### src/rtl/mem_arb_pkg.sv
// mem_arb_pkg
//   Shared definitions for the memory port arbiter: the ownership state
//   encoding, the select-line constants and the byte-strobe width.
//   Build option: ARB_ROUND_ROBIN_EN (see mem_port_arbiter.sv).
package mem_arb_pkg;

    typedef enum logic [1:0] {
        IDLE  = 2'd0,
        OWN_I = 2'd1,
        OWN_D = 2'd2
    } arb_state_e;

    localparam logic SEL_IF = 1'b0;
    localparam logic SEL_D  = 1'b1;
    localparam int   STRB_W = 4;

endpackage

### src/rtl/mem_port_arbiter_arb_pick.sv
// arb_pick
//   Combinational winner selection between fetch and data requests.
//   Without ARB_ROUND_ROBIN_EN data always beats fetch on a tie. With
//   ARB_ROUND_ROBIN_EN a tie goes to the requester not served last.
//   Ports:
//     if_req_i  fetch request
//     d_req_i   data request
//     last_i    last-served owner (ARB_ROUND_ROBIN_EN builds only)
//     valid_o   at least one request pending
//     grant_o   winner: SEL_IF or SEL_D
module arb_pick
    import mem_arb_pkg::*;
(
    input  logic if_req_i,
    input  logic d_req_i,
`ifdef ARB_ROUND_ROBIN_EN
    input  logic last_i,
`endif
    output logic valid_o,
    output logic grant_o
);

    assign valid_o = if_req_i | d_req_i;

`ifdef ARB_ROUND_ROBIN_EN
    always_comb begin
        grant_o = d_req_i ? SEL_D : SEL_IF;
        if (if_req_i && d_req_i) begin
            grant_o = ~last_i;
        end
    end
`else
    assign grant_o = d_req_i ? SEL_D : SEL_IF;
`endif

endmodule

### src/rtl/mux2_32.sv
// mux2_32
//   Generic 2:1 mux, 32 bits wide by default, used to steer the memory
//   address from either requester.
//   Ports:
//     a0_i  selected when s_i = 0
//     a1_i  selected when s_i = 1
//     s_i   select
//     y_o   mux output
module mux2_32 #(
    parameter int W = 32
) (
    input  logic [W-1:0] a0_i,
    input  logic [W-1:0] a1_i,
    input  logic         s_i,
    output logic [W-1:0] y_o
);

    assign y_o = s_i ? a1_i : a0_i;

endmodule

### src/rtl/mem_port_arbiter.sv
// mem_port_arbiter
//   Shares one memory port between instruction fetch and the load/store
//   unit. A winner is picked in IDLE, ownership is held until mem_ack,
//   and the ack is routed back to the owner in the same cycle. Every
//   transaction passes through IDLE, so throughput is at most one access
//   per two cycles.
//   Build option: ARB_ROUND_ROBIN_EN enables round-robin tie breaking.
//   Ports:
//     clk, rst                     clock, async active-high reset
//     if_req/if_addr/if_ack        fetch request channel
//     d_req/d_we/d_addr/d_wdata/d_wstrb/d_ack   data request channel
//     rdata                        read data, passthrough of mem_rdata
//     mem_req/mem_we/mem_addr/mem_wdata/mem_wstrb  memory request
//     mem_ack/mem_rdata            memory response
//     sel                          registered owner, 0 = fetch, 1 = data
module mem_port_arbiter
    import mem_arb_pkg::*;
#(
    parameter int ADDR_W = 32,
    parameter int DATA_W = 32
) (
    input  logic              clk,
    input  logic              rst,
    input  logic              if_req,
    input  logic [ADDR_W-1:0] if_addr,
    output logic              if_ack,
    input  logic              d_req,
    input  logic              d_we,
    input  logic [ADDR_W-1:0] d_addr,
    input  logic [DATA_W-1:0] d_wdata,
    input  logic [STRB_W-1:0] d_wstrb,
    output logic              d_ack,
    output logic [DATA_W-1:0] rdata,
    output logic              mem_req,
    output logic              mem_we,
    output logic [ADDR_W-1:0] mem_addr,
    output logic [DATA_W-1:0] mem_wdata,
    output logic [STRB_W-1:0] mem_wstrb,
    input  logic              mem_ack,
    input  logic [DATA_W-1:0] mem_rdata,
    output logic              sel
);

    arb_state_e state_q, state_d;
    logic       sel_q, sel_d;
    logic       pick_valid, pick_grant;
    logic       own;

`ifdef ARB_ROUND_ROBIN_EN
    logic last_q, last_d;
`endif

    arb_pick u_pick (
        .if_req_i (if_req),
        .d_req_i  (d_req),
`ifdef ARB_ROUND_ROBIN_EN
        .last_i   (last_q),
`endif
        .valid_o  (pick_valid),
        .grant_o  (pick_grant)
    );

    always_ff @(posedge clk or posedge rst) begin
        if (rst) begin
            state_q <= IDLE;
            sel_q   <= SEL_IF;
        end else begin
            state_q <= state_d;
            sel_q   <= sel_d;
        end
    end

    always_comb begin
        state_d = state_q;
        sel_d   = sel_q;
        case (state_q)
            IDLE: begin
                if (pick_valid) begin
                    state_d = (pick_grant == SEL_D) ? OWN_D : OWN_I;
                    sel_d   = pick_grant;
                end
            end
            // A requester dropping req here is ignored; only mem_ack ends ownership.
            OWN_I, OWN_D: begin
                if (mem_ack) state_d = IDLE;
            end
            default: state_d = IDLE;
        endcase
    end

`ifdef ARB_ROUND_ROBIN_EN
    // Reset to fetch-served so the first tie goes to data.
    always_ff @(posedge clk or posedge rst) begin
        if (rst) last_q <= SEL_IF;
        else     last_q <= last_d;
    end

    always_comb begin
        last_d = last_q;
        if (d_ack)       last_d = SEL_D;
        else if (if_ack) last_d = SEL_IF;
    end
`endif

    assign own       = (state_q != IDLE);
    assign mem_req   = own;
    // sel holds its value through IDLE, so write controls are also gated by ownership.
    assign mem_we    = own & (sel_q == SEL_D) & d_we;
    assign mem_wstrb = (own && sel_q == SEL_D) ? d_wstrb : '0;
    assign mem_wdata = d_wdata;
    assign if_ack    = (state_q == OWN_I) & mem_ack;
    assign d_ack     = (state_q == OWN_D) & mem_ack;
    assign rdata     = mem_rdata;
    assign sel       = sel_q;

    mux2_32 #(.W(ADDR_W)) u_addr_mux (
        .a0_i (if_addr),
        .a1_i (d_addr),
        .s_i  (sel_q),
        .y_o  (mem_addr)
    );

endmodule

### config.mk
export PLATFORM = ihp-sg13g2
export DESIGN_NAME = mem_port_arbiter
export DESIGN_NICKNAME = d
export VERILOG_FILES = /design/src/rtl/mem_arb_pkg.sv /design/src/rtl/mem_port_arbiter_arb_pick.sv /design/src/rtl/mux2_32.sv /design/src/rtl/mem_port_arbiter.sv
export SDC_FILE = /design/constraint.sdc
export NUM_CORES = 1
export LEC_CHECK = 0
export BUFFER_PORTS_ARGS = -buffer_cell sg13g2_buf_2
export CORE_MARGIN = 20
export CORE_UTILIZATION = 27
export CTS_CLUSTER_SIZE = 6
export DETAILED_ROUTE_END_ITERATION = 8
export GPL_TIMING_DRIVEN = 0
export PLACE_DENSITY = 0.89
export SLEW_MARGIN = 0
export SYNTH_ARGS = -nofsm -noshare
export SYNTH_HDL_FRONTEND = slang
export SYNTH_SLANG_ARGS = --single-unit
### constraint.sdc
create_clock -name clk -period 1 [get_ports clk]
set_input_delay 0.2 -clock clk [delete_from_list [all_inputs] [get_ports clk]]
set_output_delay 0.2 -clock clk [all_outputs]
set_load 0.005 [all_outputs]
Yosys cells after proc, flatten, opt, wreduce, memory -nomap -nowiden
Index checks and enable logic that the tools add are counted.
{"block": "op_classes", "n_eq_ne": 4, "reduce_logical": 6, "n_mux": 7, "n_bitwise": 5}
{"cell": "32-bit two-way mux", "n": 1}
{"cell": "2-bit two-way mux", "n": 3}
{"cell": "1-bit bitwise AND", "n": 4}
{"cell": "4-bit two-way mux", "n": 1}
{"cell": "2-bit inequality test (second input constant)", "n": 2}
{"cell": "2-bit case mux with 2 select lines", "n": 1}
{"cell": "2-bit AND reduction", "n": 2}
{"cell": "2-bit by 1-bit == test with 1-bit output (second input constant)", "n": 1}
{"cell": "2-bit == test (second input constant)", "n": 1}
{"cell": "2-bit zero test", "n": 1}
{"cell": "2-bit nonzero test", "n": 1}
{"cell": "2-bit OR reduction", "n": 1}
{"cell": "1-bit logical AND", "n": 1}
{"cell": "1-bit two-way mux", "n": 1}
{"cell": "1-bit bitwise OR", "n": 1}
{"block": "totals", "word_cells": 24, "ff_bits": 3, "in_bits": 138}

Longest topological paths before layout
Gate-level depths: netlist of run 1.
{"block": "logic_depth", "ltp_word": 4, "depth_mapped": 4, "mapped_depth_nobuf": 3}

Modules after synthesis
A second synthesis of run 1 with hierarchy kept.
{"block": "hier_totals", "cells_unflattened": 126, "area_unflattened_um2": 1583.9}
{"module": "mem_port_arbiter", "cells_per_inst": 88, "instances": 1, "area_each_um2": 801.9}
{"module": "mux2_32", "cells_per_inst": 36, "instances": 1, "area_each_um2": 765.7}
{"module": "arb_pick", "cells_per_inst": 2, "instances": 1, "area_each_um2": 16.3}

Worst setup path before layout of run 1
No wires, ideal clock.
{"block": "synth_path", "path_kind": "register -> output", "startpoint": "register sel_q (netlist: sel)", "endpoint": "output mem_addr[0]", "t_required_ns": 0.800, "arrival_ns": 0.547, "n_path_buf": 2, "setup_slack_ns": 0.253, "stages_incl_launch_ff": 4, "cell_sequence": "dfrbpq_1 buf_16 buf_16 mux2_1"}
{"block": "synth_between", "elab_chain_len": 1}
{"element": "start, declared", "line_no": "mem_port_arbiter.sv:45", "source": "logic sel_q, sel_d;"}
{"element": "start signal, assigned", "line_no": "mem_port_arbiter.sv:69", "source": "sel_q <= sel_d;"}
{"element": "32-bit two-way mux", "line_no": "mux2_32.sv:18", "source": "assign y_o = s_i ? a1_i : a0_i;"}
{"element": "end, declared", "line_no": "mem_port_arbiter.sv:36", "source": "output logic [ADDR_W-1:0] mem_addr,"}
No other way between the ends.

Final worst setup path of run 1
{"block": "layout_path", "startpoint": "register sel_q (netlist: sel)", "endpoint": "output mem_addr[13]"}
The elaborated chain is that of the path after synthesis.

==> flow_metrics.env, run 1 <==
export IMPL_clk_pin_slew_ns=0.03
export IMPL_syn_area_um2=1560
export IMPL_cts_root_buf="buf_4"
export IMPL_critPathMaxFanout=8
export IMPL_grt_pass1_wl_mm=13.7
export IMPL_post_route_period_util_pct=104
export IMPL_cp_common_cell="buf_16"
export IMPL_p_leak_nw=161
export IMPL_antenna_found_initial=0
export IMPL_grt_overflow=0
export IMPL_cp_data_required_time_ns=0.80
export IMPL_synth_most_common_cell="buf_1"
export IMPL_clk_path_buf_depth=2
export IMPL_cts_hold_buf=0
export IMPL_yosys_warnings=1
export IMPL_cpMaxStageDelayCell="dfrbpq_2"
export IMPL_rsz0062_at_grt="yes"
export IMPL_clkPwrFrac_pct=6.4
export IMPL_drt_initial_drc_count=70
export IMPL_outcome="finished with violations"
export IMPL_layout_drive_gt1_share_pct=62.5
export IMPL_area_delta_synth_final_pct=118
export IMPL_timing_final_ws_setup_ns=-0.0358
export IMPL_wl_metal3_mm=3.82
export IMPL_cp_buffers_inverters=4
export IMPL_rows=19
export IMPL_dr_pass1_iters=4
export IMPL_fmax_ghz=0.965
export IMPL_min_period_ns=1.04
export IMPL_numCtsBuffers=3
export IMPL_powerDensity_nw_per_um2=707
export IMPL_cp_data_arrival_time_ns=0.84
export IMPL_grt_use_total_pct=9.97
export IMPL_worst_pin_slew_ns=0.0910
export IMPL_wl_metal2_mm=6.47
export IMPL_clock_skew_ns=0.0000459
export IMPL_grt_max_degree=9
export IMPL_pre_cts_ws_ns=-0.118
export IMPL_ios=243
export IMPL_final_setup_viol_count=29
export IMPL_intPower_mw=1.69
export IMPL_place_hpwl_mm=9.63
export IMPL_peakVddDrop_mv=8.42
export IMPL_netlist_area_leader_share_pct=34.8
export IMPL_final_cells=315
export IMPL_critPathKind="reg -> out"
export IMPL_die_h_um=116
export IMPL_ant_nets=0
export IMPL_core_area_um2=5450
export IMPL_synth_area_per_cell_um2=12.5
export IMPL_via_per_inst=4.30
export IMPL_cts_tree="done"
export IMPL_numClockSinks=3
export IMPL_pwr_share_seq_pct=10.7
export IMPL_syn_nets=263
export IMPL_globalplace_congestion=0.657
export IMPL_drv_fanout=0
export IMPL_worstPathCellList="buf_16 > buf_16 > buf_16 > mux2_1 > buf_2"
export IMPL_p_sw_mw=0.719
export IMPL_start_util_pct=28.7
export IMPL_power_mw=2.41
export IMPL_worstSkewPairLatency_ns=0.15
export IMPL_htreeDepth=1
export IMPL_switching_share_pct=29.8
export IMPL_synth_top_flop_cell="dfrbpq_1"
export IMPL_routed_top_layer="Metal4"
export IMPL_drv_slew=0
export IMPL_nets=454
export IMPL_comb_power_share_pct=82.9
export IMPL_hold_path_class="in -> reg"
export IMPL_dr_wl_metal4_um=56
export IMPL_synth_seq_cells=3
export IMPL_place_inst=306
export IMPL_taps=0
export IMPL_die_w_um=116
export IMPL_maxCapViolCount=0
export IMPL_max_stage_delay_ns=0.20
export IMPL_yosysTopAreaCell="mux2_1"
export IMPL_hold_violations=0
export IMPL_finalWirelength_mm=10.4
export IMPL_slew_headroom_pct=96.4
export IMPL_yosys_top_cells_count="buf_1 (64), mux2_1 (30), and2_1 (5)"
export IMPL_cp_end_kind="output port"
export IMPL_die_area_um2=13500
export IMPL_synthTopCellsByArea="mux2_1 (35%), buf_1 (30%), buf_16 (12%), dfrbpq_1 (9.4%), and2_1 (2.9%)"
export IMPL_n_antenna_cell=0
export IMPL_path_delay_family="buffers and inverters"
export IMPL_wire_per_inst_um=32.9
export IMPL_violations="setup timing"
export IMPL_startpoint_type="flip-flop"
export IMPL_drc_errors=0
export IMPL_port_buffers=178
export IMPL_synthCells=125
export IMPL_fin_util_pct=62.6
export IMPL_yosysSeqAreaShare_pct=9.40
export IMPL_num_vias=1356
export IMPL_grt_pass1_vias=1421
export IMPL_netlist_cell_type_count=16
## per-layer routing
layer   vias up  track usage (%)
Metal1      725                -
Metal5        -                0
Metal3       14             13.8
Metal4        0                0
Metal2      617             27.9
## power groups by stage
stage,clock network [mW],registers [mW],logic [mW]
after global placement,0,0.252,1.66
after detailed placement,0,0.254,1.72
after CTS,0.158,0.255,1.98
after floorplan,0,0.248,1.04
after global routing,0.167,0.265,2.10
final,0.154,0.259,2.00
## area by class of cell
class,count,area (µm²)
clock inverter,1,5.44
timing repair buffer,186,1790
sequential,3,152
clock buffer,3,43.5
multi-input combinational,49,738
fill,311,2040
inverter,5,32.7
buffer,68,646
## kinds of logic (layout without fill, tap and decap cells)
family,Yosys count,in the layout,share of synthesized area [%]
simple gates,13,13,7.19
flops,3,3,9.40
compound gates,4,4,2.67
buf+inv,73,263,43.4
mux,32,32,37.4
## state kept, by name, summed over array words and instances, names as in the netlist
register and cells:
state_q 2, sel 1
## placed cells by master, fill, tap and decap left out, drive strengths merged
| cell type | netlist | final |
|---|---|---|
| a21o | 1 | 1 |
| dfrbpq | 3 | 3 |
| a22oi | 1 | 1 |
| and2 | 5 | 5 |
| o21ai | 1 | 1 |
| a21oi | 1 | 1 |
| inv | 5 | 6 |
| nand2 | 1 | 1 |
| nor2 | 6 | 6 |
| buf | 68 | 257 |
| nor3 | 1 | 1 |
| mux2 | 32 | 32 |
## path summary, 6_finish.rpt
check	end	depth (start not counted)	start	slack [ns]
max reg2reg	sel	3	state_q[0]	0.40
min	sel	2	d_req	0.25
min reg2reg	state_q[0]	1	state_q[1]	0.28
max in group asynchronous	state_q[0]	2	rst	0.69
min in group asynchronous	state_q[1]	2	rst	0.29
max	mem_addr[13]	5	sel	-0.04
## through the flow
step	hold slack (ns)	setup TNS [ns]	instance area (µm²)
finish	0.251	-0.461	3410
global route	0.250	-1.46	3410
CTS	0.241	-0.641	3380
detailed placement	0.315	-2.20	3200
global placement	0.307	0	3180
floorplan	0.284	0	1560
## timing repair
action	4_1_cts	5_1_grt
gates resized for setup	13	3
setup buffers	2	3
gates cloned	0	0
setup endpoints to repair	26	31
Note: power is estimated with default switching activity, not from simulation.
==> run 2: changes to the inputs <==
- PLACE_DENSITY: 0.89 -> 0.87
==> run 2 against run 1 <==
  * The flow still finishes with violations (setup timing)
  * Power down 1.4%
  * Sequential share of layout area about the same
  * Global-route usage about the same
  * Die area unchanged
  * Cell area down 0.75%
  * Flip-flop and latch count unchanged
  * Utilization down 0.47 points
  * Critical endpoint is now mem_addr[29]
  * Highest routed layer unchanged
==> flow_metrics.env, run 2 (synthesis results as in run 1) <==
export IMPL_violations="setup timing"
export IMPL_fillers=313
export IMPL_globalplace_congestion=0.636
export IMPL_startpoint_type="flip-flop"
export IMPL_taps=0
export IMPL_cp_data_arrival_time_ns=0.82
export IMPL_final_setup_viol_count=27
export IMPL_port_buffers=178
export IMPL_regToRegEndpoint="sel"
export IMPL_hold_violations=0
export IMPL_grt_pass1_wl_mm=13.7
export IMPL_cp_data_required_time_ns=0.80
export IMPL_cts_hold_buf=0
export IMPL_finalWirelength_mm=10.2
export IMPL_drc_errors=0
export IMPL_rsz0062_at_grt="yes"
export IMPL_core_area_um2=5450
export IMPL_worst_pin_slew_ns=0.105
export IMPL_p_leak_nw=162
export IMPL_rrSetupSlack_ns=0.37
export IMPL_intPower_mw=1.67
export IMPL_grt_pass1_vias=1398
export IMPL_worst_r2r_path_depth=3
export IMPL_ios=243
export IMPL_switching_share_pct=29.8
export IMPL_cts_root_buf="buf_4"
export IMPL_critPathKind="reg -> out"
export IMPL_cts_tree="done"
export IMPL_area_delta_synth_final_pct=116
export IMPL_powerDensity_nw_per_um2=702
export IMPL_worstSkewPairLatency_ns=0.15
export IMPL_die_w_um=116
export IMPL_n_antenna_cell=0
export IMPL_antenna_found_initial=0
export IMPL_clkPwrFrac_pct=6.5
export IMPL_mostFrequentLayoutCells="buf_2 (178), buf_1 (66), mux2_1 (30), buf_16 (7)"
export IMPL_place_hpwl_mm=9.48
export IMPL_timing_final_ws_setup_ns=-0.0243
export IMPL_grt_overflow=0
export IMPL_hold_path_class="in -> reg"
export IMPL_drt_initial_drc_count=36
export IMPL_post_route_period_util_pct=102
export IMPL_layout_drive_gt1_share_pct=62.5
export IMPL_min_period_ns=1.02
export IMPL_largest_reg_flops=2
export IMPL_grt_max_degree=9
export IMPL_wire_per_inst_um=32.8
export IMPL_p_sw_mw=0.709
export IMPL_clock_skew_ns=0.000347
export IMPL_drv_slew=0
export IMPL_critPathMaxFanout=8
export IMPL_pwr_share_seq_pct=10.8
export IMPL_drv_fanout=0
export IMPL_nets=451
export IMPL_ant_nets=0
export IMPL_die_area_um2=13500
export IMPL_setup_tns_ns=-0.403
export IMPL_htreeDepth=1
export IMPL_dr_pass1_iters=4
export IMPL_slew_headroom_pct=95.8
export IMPL_rows=19
export IMPL_numCtsBuffers=3
export IMPL_power_mw=2.38
export IMPL_clk_path_buf_depth=2
export IMPL_via_per_inst=4.22
export IMPL_clk_pin_slew_ns=0.03
export IMPL_r2r_start="state_q[1]"
export IMPL_mostFrequentLayoutCell="buf_2"
export IMPL_comb_power_share_pct=82.6
export IMPL_maxCapViolCount=0
export IMPL_fmax_ghz=0.976
export IMPL_whs_path_depth=2
export IMPL_outcome="finished with violations"
export IMPL_peakVddDrop_mv=8.91
export IMPL_holdPathEnd="sel"
export IMPL_start_util_pct=28.7
export IMPL_regMostFlops="state_q"
export IMPL_num_vias=1318
export IMPL_cp_end_kind="output port"
export IMPL_numClockSinks=3
export IMPL_die_h_um=116
export IMPL_hold_path_startpoint="d_req"
export IMPL_grt_use_total_pct=9.94
-- run 2: cell count changes in the layout (fill, tap and decap cells not counted), sizes merged --
cell and change:
buf -3
-- run 2: through the flow --
stage               area [µm²]  hold slack, ns  util [%]  setup slack, ns  instances
floorplan                 1560           0.284         -            0.253        125
global placement          3180           0.310      58.4            0.163        303
detailed placement        3200           0.309      58.8          -0.0792        306
CTS                       3370           0.245      61.9          -0.0347        311
global route              3380           0.246      62.1          -0.0626        312
finish                    3380           0.247      62.1          -0.0243        312
-- run 2: worst max-delay path: stages, from the launching register on --
cell and delay [ns]:
dfrbpq_2 0.20, buf_16 0.09, buf_16 0.07, buf_16 0.07
mux2_1 0.15, buf_2 0.09
-- run 2: layout make-up --
cell class / instances / area, µm² / area share, %
multi-input combinational: 49 / 738 / 21.8
clock inverter: 1 / 5.44 / 0.161
timing repair buffer: 183 / 1770 / 52.2
buffer: 68 / 646 / 19.1
sequential: 3 / 151 / 4.45
inverter: 5 / 32.7 / 0.966
clock buffer: 3 / 43.5 / 1.29
-- run 2: worst max-delay path by stage --
stage	to	cells past startpoint	start
floorplan	mem_addr[0]	3	sel
global placement	mem_addr[29]	4	sel
detailed placement	mem_addr[29]	5	sel
CTS	mem_addr[29]	5	sel
global route	mem_addr[29]	5	sel
finish	mem_addr[29]	5	sel
-- run 2: repair_timing --
item	in CTS	in global routing
setup endpoints to repair	24	31
gates resized for setup	13	1
setup buffers	1	1
-- run 2: power by group through the flow --
stage / combinational, mW / clock, mW / sequential [mW]
after global placement: 1.67 / 0 / 0.252
after detailed placement: 1.70 / 0 / 0.252
after floorplan: 1.04 / 0 / 0.248
after CTS: 1.96 / 0.158 / 0.255
after global routing: 2.07 / 0.168 / 0.261
final: 1.96 / 0.155 / 0.257
-- run 2: routing by layer --
layer   share of wire [%]  vias to the layer above  routed length [µm]  GRT usage, %
Metal1                  -                      719                   -             -
Metal2                 63                      593                6440          28.2
Metal3                 37                        6                3750          13.5
Metal4               0.36                        0                  37             0
Metal5                  0                        -                   0             0
==> run 3: changes to the inputs <==
- CELL_PAD_IN_SITES_DETAIL_PLACEMENT: unset -> 1
- CELL_PAD_IN_SITES_GLOBAL_PLACEMENT: unset -> 2
- CORE_UTILIZATION: 27 -> 10
- HOLD_SLACK_MARGIN: unset -> 0.15
==> run 3 against run 2 <==
  * The run still ends with setup timing unresolved
  * Power rose by 0.97%
  * Worst setup slack worse by 0.016 ns
  * Combinational power about the same
  * Clock skew is essentially flat
  * Via count is 3.6% lower
  * Sequential share of layout area hardly changed
  * Cell count increased by 0.32%
  * Utilization down 40 points
  * First-iteration DRC count rose by 22%
  * Wire length rose by 1.8%
  * Clock power about the same
  * Critical path type unchanged
==> flow_metrics.env, run 3 (synthesis results as in run 1) <==
export IMPL_rrSetupSlack_ns=0.38
export IMPL_powerDensity_nw_per_um2=707
export IMPL_port_buffers=178
export IMPL_post_route_period_util_pct=104
export IMPL_grt_overflow=0
export IMPL_rows=32
export IMPL_wl_metal3_mm=3.73
export IMPL_mostFrequentLayoutCell="buf_2"
export IMPL_cp_data_arrival_time_ns=0.84
export IMPL_drt_initial_drc_count=44
export IMPL_worst_pin_slew_ns=0.108
export IMPL_register_area_um2=152
export IMPL_critPathMaxFanout=5
export IMPL_outcome="finished with violations"
export IMPL_clk_path_buf_depth=2
export IMPL_globalplace_congestion=0.620
export IMPL_critPathKind="reg -> out"
export IMPL_holdWs_ns=0.253
export IMPL_hold_violations=0
export IMPL_antenna_found_initial=0
export IMPL_fillers=1215
export IMPL_via_per_inst=4.06
export IMPL_nets=452
export IMPL_rsz0062_at_grt="yes"
export IMPL_fmax_ghz=0.961
export IMPL_peakVddDrop_mv=5.80
export IMPL_maxCapViolCount=0
export IMPL_fin_util_pct=22.5
export IMPL_p_leak_nw=725
export IMPL_wl_metal2_mm=6.64
export IMPL_htreeDepth=1
export IMPL_num_vias=1271
export IMPL_finalWirelength_mm=10.4
export IMPL_cts_root_buf="buf_4"
export IMPL_n_antenna_cell=0
export IMPL_cts_hold_buf=0
export IMPL_cp_end_kind="output port"
export IMPL_start_util_pct=10.4
export IMPL_ant_nets=0
export IMPL_ios=243
export IMPL_worstSkewPairLatency_ns=0.15
export IMPL_multiInputGateArea_um2=738
export IMPL_dr_wl_metal4_um=37
export IMPL_wire_per_inst_um=33.3
export IMPL_numClockSinks=3
export IMPL_largest_reg_flops=2
export IMPL_startpoint_type="flip-flop"
export IMPL_cts_tree="done"
export IMPL_grt_pass1_wl_mm=13.2
export IMPL_min_period_ns=1.04
export IMPL_cp_data_required_time_ns=0.80
export IMPL_area_delta_synth_final_pct=117
export IMPL_grt_pass1_vias=1430
export IMPL_slew_headroom_pct=95.7
export IMPL_drv_fanout=0
export IMPL_clock_skew_ns=0.000758
export IMPL_mostFrequentLayoutCells="buf_2 (179), buf_1 (66), mux2_1 (30), buf_16 (7)"
export IMPL_final_setup_viol_count=29
export IMPL_drc_errors=0
export IMPL_die_w_um=165
export IMPL_layout_drive_gt1_share_pct=62.9
export IMPL_timing_final_ws_setup_ns=-0.0401
export IMPL_dr_pass1_iters=4
export IMPL_die_area_um2=27200
export IMPL_drv_slew=0
export IMPL_die_h_um=165
export IMPL_hold_path_class="in -> reg"
export IMPL_taps=0
export IMPL_core_area_um2=15100
export IMPL_regMostFlops="state_q"
export IMPL_grt_use_total_pct=4.62
export IMPL_grt_max_degree=9
export IMPL_violations="setup timing"
export IMPL_place_hpwl_mm=9.85
export IMPL_numCtsBuffers=3
export IMPL_clk_pin_slew_ns=0.03
==> run 3: cell count changes in the layout (fill, tap and decap cells not counted) <==
cell	change
dfrbpq_1	-1
buf_2	+1
dfrbpq_2	+1
==> run 3: stage by stage <==
| step | setup WS, ns | setup TNS [ns] | cells | total power [mW] | cell area [µm²] |
|---|---|---|---|---|---|
| finish | -0.0401 | -0.661 | 313 | 2.40 | 3390 |
| global route | -0.0895 | -2.11 | 313 | 2.55 | 3390 |
| CTS | -0.0684 | -1.16 | 312 | 2.44 | 3380 |
| detailed placement | -0.143 | -2.50 | 306 | 2.01 | 3200 |
| global placement | 0.120 | 0 | 303 | 1.97 | 3180 |
| floorplan | 0.253 | 0 | 125 | 1.29 | 1560 |
==> run 3: power breakdown <==
| part | internal (mW) | switching, mW | total, mW |
|---|---|---|---|
| clock network | 0.112 | 0.0413 | 0.154 |
| registers | 0.225 | 0.0347 | 0.260 |
| logic | 1.34 | 0.644 | 1.99 |
| total | 1.68 | 0.720 | 2.40 |
==> run 3: layout make-up <==
cell class,instances,share of cell area [%]
Sequential cell,3,4.49
Inverter,5,0.963
Clock buffer,3,1.28
Timing Repair Buffer,184,52.3
Multi-Input combinational cell,49,21.8
Clock inverter,1,0.160
Buffer,68,19.0
==> run 3: timing repair <==
item,4_1_cts,5_1_grt
setup endpoints to repair,35,33
gates resized for setup,14,1
pin swaps,1,6
setup buffers,2,1
==> run 3: worst paths after layout <==
kind                            startpoint            to  depth (start not counted)
worst max-delay path                   sel  mem_addr[23]                          5
worst min-delay path                if_req    state_q[0]                          3
worst max register to register  state_q[0]           sel                          3
worst min register to register  state_q[1]    state_q[0]                          1
max in group asynchronous              rst           sel                          2
min in group asynchronous              rst    state_q[0]                          2
==> run 3: worst max-delay path, stage by stage, from the launching register on <==
cell and delay [ns]:
dfrbpq_2 0.20, buf_16 0.09, buf_16 0.07, buf_2 0.08, mux2_1 0.16, buf_2 0.08
==> run 3: routing by layer <==
metal   vias up  GRT usage, %  part of all wire (%)
Metal5        -             0                     0
Metal4        0             0                  0.36
Metal3       12          6.43                    36
Metal2      536          12.8                    64
Metal1      723             -                     -
